File: src/rtl/mont_pkg.sv
// Shared constants for the radix-2 Montgomery sequencing front end and kernel:
// default operand/word widths, FSM state encodings and the word-count helper.
package mont_pkg;

  localparam int DW_DEF = 6;
  localparam int W_DEF  = 3;

  typedef logic [2:0] state_t;

  localparam state_t ST_IDLE   = 3'd0;
  localparam state_t ST_ITER   = 3'd1;
  localparam state_t ST_REDUCE = 3'd2;
  localparam state_t ST_SELECT = 3'd3;
  localparam state_t ST_DONE   = 3'd4;

  function automatic int ceil_div(input int a, input int b);
    return (a + b - 1) / b;
  endfunction

endpackage

File: src/rtl/mont_word_alu.sv
// One word slice of the Montgomery S update: {cout, sum} = s + xi*y + q*m + cin.
// Purely combinational; the carry can reach 2, hence two carry bits.
module mont_word_alu
  import mont_pkg::*;
#(
  parameter int WORD_W = W_DEF
) (
  input  logic [WORD_W-1:0] s_i,
  input  logic [WORD_W-1:0] y_i,
  input  logic [WORD_W-1:0] m_i,
  input  logic              xi_i,
  input  logic              q_i,
  input  logic [1:0]        cin_i,
  output logic [WORD_W-1:0] sum_o,
  output logic [1:0]        cout_o
);

  logic [WORD_W+1:0] acc;

  // Widen every addend to WORD_W+2 bits so the three-operand sum plus carry cannot overflow.
  always_comb begin
    acc = (WORD_W+2)'(s_i)
        + (xi_i ? (WORD_W+2)'(y_i) : '0)
        + (q_i  ? (WORD_W+2)'(m_i) : '0)
        + (WORD_W+2)'(cin_i);
  end

  assign sum_o  = acc[WORD_W-1:0];
  assign cout_o = acc[WORD_W+1:WORD_W];

endmodule

File: src/rtl/mont_seq_driver.sv
// Radix-2 Montgomery sequencer: accepts X, Y, M, consumes one bit of X per
// iteration (LSB first), updates S one word per cycle and returns
// Z = X*Y*2^-DATA_W mod M. Build option MONT_FINAL_SUB_EN adds the REDUCE and
// SELECT phases that fold S from [0, 2M) into [0, M); without it the raw S is
// returned for chained operations.
module mont_seq_driver
  import mont_pkg::*;
#(
  parameter int DATA_W = DW_DEF,
  parameter int WORD_W = W_DEF
) (
  input  logic              clk,
  input  logic              rst,
  input  logic              in_valid,
  output logic              in_ready,
  input  logic [DATA_W-1:0] X,
  input  logic [DATA_W-1:0] Y,
  input  logic [DATA_W-1:0] M,
  output logic              out_valid,
  input  logic              out_ready,
  output logic [DATA_W:0]   Z,
  output logic              busy
);

  localparam int E  = ceil_div(DATA_W + 1, WORD_W);
  localparam int EW = E * WORD_W;
  localparam int IW = $clog2(DATA_W + 1);
  localparam int JW = $clog2(E + 1);
  localparam logic [IW-1:0] I_LAST = IW'(DATA_W - 1);
  localparam logic [JW-1:0] J_LAST = JW'(E - 1);

  state_t            st_q, st_d;
  logic [IW-1:0]     i_q;
  logic [JW-1:0]     j_q;
  logic [DATA_W-1:0] xsh_q;
  logic [EW-1:0]     y_q, m_q, s_q;
  logic [WORD_W-1:0] tprev_q;
  logic              q_q;
  logic [1:0]        c_q;

  int                jx, jm1;
  logic              j_first, j_last, xi, q_cur;
  logic [1:0]        cin;
  logic [WORD_W-1:0] s_w, y_w, m_w, alu_sum;
  logic [1:0]        alu_cout;

`ifdef MONT_FINAL_SUB_EN
  logic [EW-1:0]     d_q;
  logic              b_q;
  logic [WORD_W:0]   diff;
`endif

  // Word selection and per-word control: q is formed at word 0 and held for the rest of the iteration.
  always_comb begin
    jx      = int'(j_q);
    jm1     = (jx == 0) ? 0 : jx - 1;
    j_first = (j_q == '0);
    j_last  = (j_q == J_LAST);
    xi      = xsh_q[0];
    s_w     = s_q[jx*WORD_W +: WORD_W];
    y_w     = y_q[jx*WORD_W +: WORD_W];
    m_w     = m_q[jx*WORD_W +: WORD_W];
    q_cur   = j_first ? (s_w[0] ^ (xi & y_w[0])) : q_q;
    cin     = j_first ? 2'b00 : c_q;
  end

  mont_word_alu #(.WORD_W(WORD_W)) u_alu (
    .s_i   (s_w),
    .y_i   (y_w),
    .m_i   (m_w),
    .xi_i  (xi),
    .q_i   (q_cur),
    .cin_i (cin),
    .sum_o (alu_sum),
    .cout_o(alu_cout)
  );

`ifdef MONT_FINAL_SUB_EN
  // Inline word subtractor for S - M; the top bit of the extended difference is the borrow out.
  always_comb begin
    diff = {1'b0, s_w} - {1'b0, m_w} - (WORD_W+1)'(j_first ? 1'b0 : b_q);
  end
`endif

  // Next-state logic of the operation sequencer.
  always_comb begin
    st_d = st_q;
    case (st_q)
      ST_IDLE: if (in_valid) st_d = ST_ITER;
      ST_ITER: if (j_last && (i_q == I_LAST)) begin
`ifdef MONT_FINAL_SUB_EN
        st_d = ST_REDUCE;
`else
        st_d = ST_DONE;
`endif
      end
`ifdef MONT_FINAL_SUB_EN
      ST_REDUCE: if (j_last) st_d = ST_SELECT;
      ST_SELECT: st_d = ST_DONE;
`endif
      ST_DONE: if (out_ready) st_d = ST_IDLE;
      default: st_d = ST_IDLE;
    endcase
  end

  // State register and iteration/word counters.
  always_ff @(posedge clk) begin
    if (rst) begin
      st_q <= ST_IDLE;
      i_q  <= '0;
      j_q  <= '0;
    end else begin
      st_q <= st_d;
      case (st_q)
        ST_IDLE: if (in_valid) begin
          i_q <= '0;
          j_q <= '0;
        end
        ST_ITER: if (j_last) begin
          j_q <= '0;
          i_q <= i_q + IW'(1);
        end else begin
          j_q <= j_q + JW'(1);
        end
`ifdef MONT_FINAL_SUB_EN
        ST_REDUCE: j_q <= j_last ? '0 : j_q + JW'(1);
`endif
        default: ;
      endcase
    end
  end

  // Operand latches and word-to-word carry/quotient state; no reset needed as each is loaded before use.
  always_ff @(posedge clk) begin
    case (st_q)
      ST_IDLE: if (in_valid) begin
        xsh_q <= X;
        y_q   <= {{(EW-DATA_W){1'b0}}, Y};
        m_q   <= {{(EW-DATA_W){1'b0}}, M};
      end
      ST_ITER: begin
        tprev_q <= alu_sum;
        c_q     <= alu_cout;
        if (j_first) q_q <= q_cur;
        if (j_last) xsh_q <= xsh_q >> 1;
      end
`ifdef MONT_FINAL_SUB_EN
      ST_REDUCE: begin
        d_q[jx*WORD_W +: WORD_W] <= diff[WORD_W-1:0];
        b_q                      <= diff[WORD_W];
      end
`endif
      default: ;
    endcase
  end

  // S accumulator: each word result is stored shifted right by one, pulling the low bit of the next word.
  always_ff @(posedge clk) begin
    if (rst) begin
      s_q <= '0;
    end else begin
      case (st_q)
        ST_IDLE: if (in_valid) s_q <= '0;
        ST_ITER: begin
          if (!j_first) s_q[jm1*WORD_W +: WORD_W] <= {alu_sum[0], tprev_q[WORD_W-1:1]};
          if (j_last)   s_q[jx*WORD_W +: WORD_W]  <= {alu_cout[0], alu_sum[WORD_W-1:1]};
        end
`ifdef MONT_FINAL_SUB_EN
        ST_SELECT: if (!b_q) s_q <= d_q;
`endif
        default: ;
      endcase
    end
  end

  // S < 2M keeps the top carry at most 1; a larger carry means an operand violated Y < M or odd M.
  always_ff @(posedge clk) begin
    if (!rst && (st_q == ST_ITER) && j_last) assert (alu_cout <= 2'd1);
  end

  assign in_ready  = (st_q == ST_IDLE);
  assign busy      = (st_q != ST_IDLE);
  assign out_valid = (st_q == ST_DONE);
  assign Z         = out_valid ? s_q[DATA_W:0] : '0;

endmodule

File: config.mk
export PLATFORM = ihp-sg13g2
export DESIGN_NAME = mont_seq_driver
export DESIGN_NICKNAME = d
export VERILOG_FILES = /design/src/rtl/mont_pkg.sv /design/src/rtl/mont_word_alu.sv /design/src/rtl/mont_seq_driver.sv
export SDC_FILE = /design/constraint.sdc
export NUM_CORES = 1
export LEC_CHECK = 0
export BUFFER_PORTS_ARGS = -buffer_cell sg13g2_buf_2
export CAP_MARGIN = 20
export CORE_MARGIN = 20
export CORE_UTILIZATION = 24
export DETAILED_ROUTE_END_ITERATION = 10
export HOLD_SLACK_MARGIN = 0.03
export PLACE_DENSITY = 0.49
export SETUP_SLACK_MARGIN = 0.2
export SLEW_MARGIN = 25
export SYNTH_ARGS = -nofsm -noshare
export SYNTH_HDL_FRONTEND = slang
export SYNTH_SLANG_ARGS = --single-unit
export TNS_END_PERCENT = 50
File: constraint.sdc
create_clock -name clk -period 1.8 [get_ports clk]
set_input_delay 0.27 -clock clk [delete_from_list [all_inputs] [get_ports clk]]
set_output_delay 0.27 -clock clk [all_outputs]
set_load 0.1 [all_outputs]
==> run metrics <==
area grow syn2layout=27.0%; fin nets=437; cell taking the most area after synthesis=dfrbpq_1; post-synthesis register bit count=39; Worst-Skew Late Latency=about 0.24 ns; Worst Path Buf+Inv=4; kind of critical path=reg -> reg; per-cell routed wire length=22.5 um; Ys Warns=1; crit path DAT=1.86 ns; # DRC=0; count leader, synth=dfrbpq_1; largest family of logic cells by synthesized area=simple AND/OR/NAND/NOR gates; post-synthesis xor/xnor area fraction=roughly 4.4%; antenna violations before repair=0; dpl cell area=between 4000 and 5000 um2; core box area=between 15000 and 20000 um2; # fillers=approximately 1200; antenna fix cells=0; VDD IR max=between 0.0015 and 0.002 V; Die X-Extent=about 170 um; # IOs=32; Die Y=174 um; Critical Path Start Type=flip-flop; RSZ-0062 raised after global routing=yes; vias in the first global route=2326; Worst slew margin=86.5%; Root Buffer=buf_4; crit share post-route=between 90% and 100%; LEAKAGE=744 nW; Reg clk slew, reported paths=0.04 ns; post-synthesis simple-gate area fraction=around 22%; Cell variety after synth=31; initial DRC count=85; CTS Sinks=39; busiest grt layer=Metal2; DRT antenna net count=0; endpoints failing hold=0; Synth Flop Type=dfrbpq_1; Metal3 Usage GRT=7.18%; Crit. End Element=flip-flop; first-pass GRT wire length=14.7 mm; CTS buffer count=9; cell family with most CP delay=compound AO/OA/AOI/OAI gates; initial core utilization=25.1%; Syn Area/Cell=around 15 um2; Routed Wire Length=9.30 mm; Worst path max stage delay=~0.23 ns; most used cell, CP=buf_1; HP Class=in -> reg; clock skew=0.00493 ns; crit-path cells=mux2_2 > xor2_1 > o21ai_1 > xnor2_1 > buf_1 > buf_1 > buf_1 > buf_1 > o21ai_1 > a22oi_1 > a221oi_1 > nor3_1 > or3_1; CTS tree=built; worst path required time=~1.9 ns; max-fanout violation count=0; Netlist Area Pre-Place=~4300 um2; Final setup violation count=0; largest net degree at the start of global routing=9; GR Util Metal4=0%; routed vias=2236; Mapped Cells=around 280; Min Clock Period, post-route=1.74 ns; HPWL after DPL=7.11 mm; die area=30300 um2; Final Wtd Congestion=roughly 0.50; CTS Buffer Depth=2; Final Cell Area=5480 um2; Port Buffers=31; top cell type's share of synthesized area=44.3%; Max Clk Rate=about 0.58 GHz; # Taps=0; Max Cap Viol=0; Cell Rows=34; DR pass1 iterations=4; Power Total=2.10 mW; critical path fanouts, max=8; Global Route Usage Sum=4.34%; multiplexer area fraction after synthesis=8.92%; fraction of layout cells with a size suffix above 1=16.2%; H-tree depth=3; R2R Setup Slk=between 0.06 and 0.07 ns; synth cell count leaders=dfrbpq_1, nand2_1, o21ai_1, a21oi_1, nor2_1; measured slew at the worst slew-check pin=0.339 ns; Slew Viols, Final=0; total grt overflow=0; compound-cell area share of the yosys netlist=roughly 15%; status=completed; Metal2 Use GR=10.5%; Crit-path slowest cell=dfrbpq_2; sequential area share after synthesis=44.3%; Power Dens Cells=384 nW/um2; Via density=between 5 and 6; top cells by area, synth=dfrbpq_1, mux2_1, o21ai_1
==> path summary, 6_finish.rpt <==
path | endpoint | startpoint | cells after the start
hold reg to reg | xsh_q[1] | xsh_q[1] | 2
setup reg to reg | c_q[1] | j_q[0] | 13
setup / recovery | c_q[1] | j_q[0] | 13
hold / removal | st_q[2] | rst | 2
==> cell usage in the layout, fill, tap and decap left out, types with 3 or more instances in the layout <==
cell type,n
nand2b_1,5
nor3_1,5
tiehi,39
buf_4,12
inv_1,13
buf_1,59
mux2_1,18
xnor2_1,8
and4_1,3
o21ai_1,27
nor2_2,4
buf_2,38
nand2_1,29
nand3_1,7
a21o_1,4
and2_1,15
a221oi_1,5
xor2_1,5
nor2b_1,10
dfrbpq_1,37
a22oi_1,8
nor2_1,20
mux2_2,3
a21oi_1,22
==> flip-flops by register name (all words and copies together) (netlist names), 3 cells and up <==
signal / flops
i_q: 3
m_q: 6
s_q: 9
xsh_q: 6
y_q: 6
==> cell families (layout without fill, tap and decap cells) <==
kind of cell,count (synthesis),in the layout
and+or+nand+nor,112,112
AOI/OAI and AO/OA,67,67
DFF,39,39
buffers and inverters,26,123
muxes,21,21
xor gates and xnor gates,13,13
other,1,39
==> per-layer routing <==
metal	routed length, um	up-vias
Metal1	-	1224
Metal4	262	0
Metal2	4910	968
Metal5	0	-
Metal3	4130	44
==> power by group <==
group          switching, mW  internal [mW]  total [mW]
clock                  0.210          0.185       0.395
combinational          0.201          0.185       0.386
sequential            0.0465           1.28        1.32
total                  0.457           1.65        2.10
==> through the flow <==
step	cells	hold WS, ns	setup TNS (ns)	utilization (%)	setup WS [ns]
6_report	414	0.219	0	31.9	0.0626
5_1_grt	414	0.196	-0.0700	31.9	-0.0321
4_1_cts	406	0.201	0	31.4	0.116
3_5_place_dp	366	0.276	-0.211	29.1	-0.0747
3_3_place_gp	366	0.270	-0.156	29.1	-0.0685
2_1_floorplan	317	0.262	0	-	0.174
==> worst register-to-register path, stage by stage (launching register included) <==
cell	delay (ns)
dfrbpq_2	0.23
mux2_2	0.21
xor2_1	0.11
o21ai_1	0.19
xnor2_1	0.14
buf_1	0.09
buf_1	0.06
buf_1	0.06
buf_1	0.06
o21ai_1	0.04
a22oi_1	0.07
a221oi_1	0.15
nor3_1	0.06
or3_1	0.15
==> timing repair <==
action                                  4_1_cts  5_1_grt
pin swaps                                    11       13
endpoints found under the setup margin        9       12
setup buffers                                30        8
resized for setup                             9        8
hold buffers                                  0        0
==> cell type report <==
cell class / instances / area (um2) / share of cell area [%]
clock inverters: 1 / 5.44 / 0.0994
repair buffers: 101 / 840 / 15.3
flip-flops and latches: 39 / 1910 / 35.0
clock buffers: 9 / 131 / 2.39
inverters: 12 / 65.3 / 1.19
tie cells: 39 / 283 / 5.17
multi-input cells: 213 / 2240 / 40.9
(Power assumes the default switching activity.)
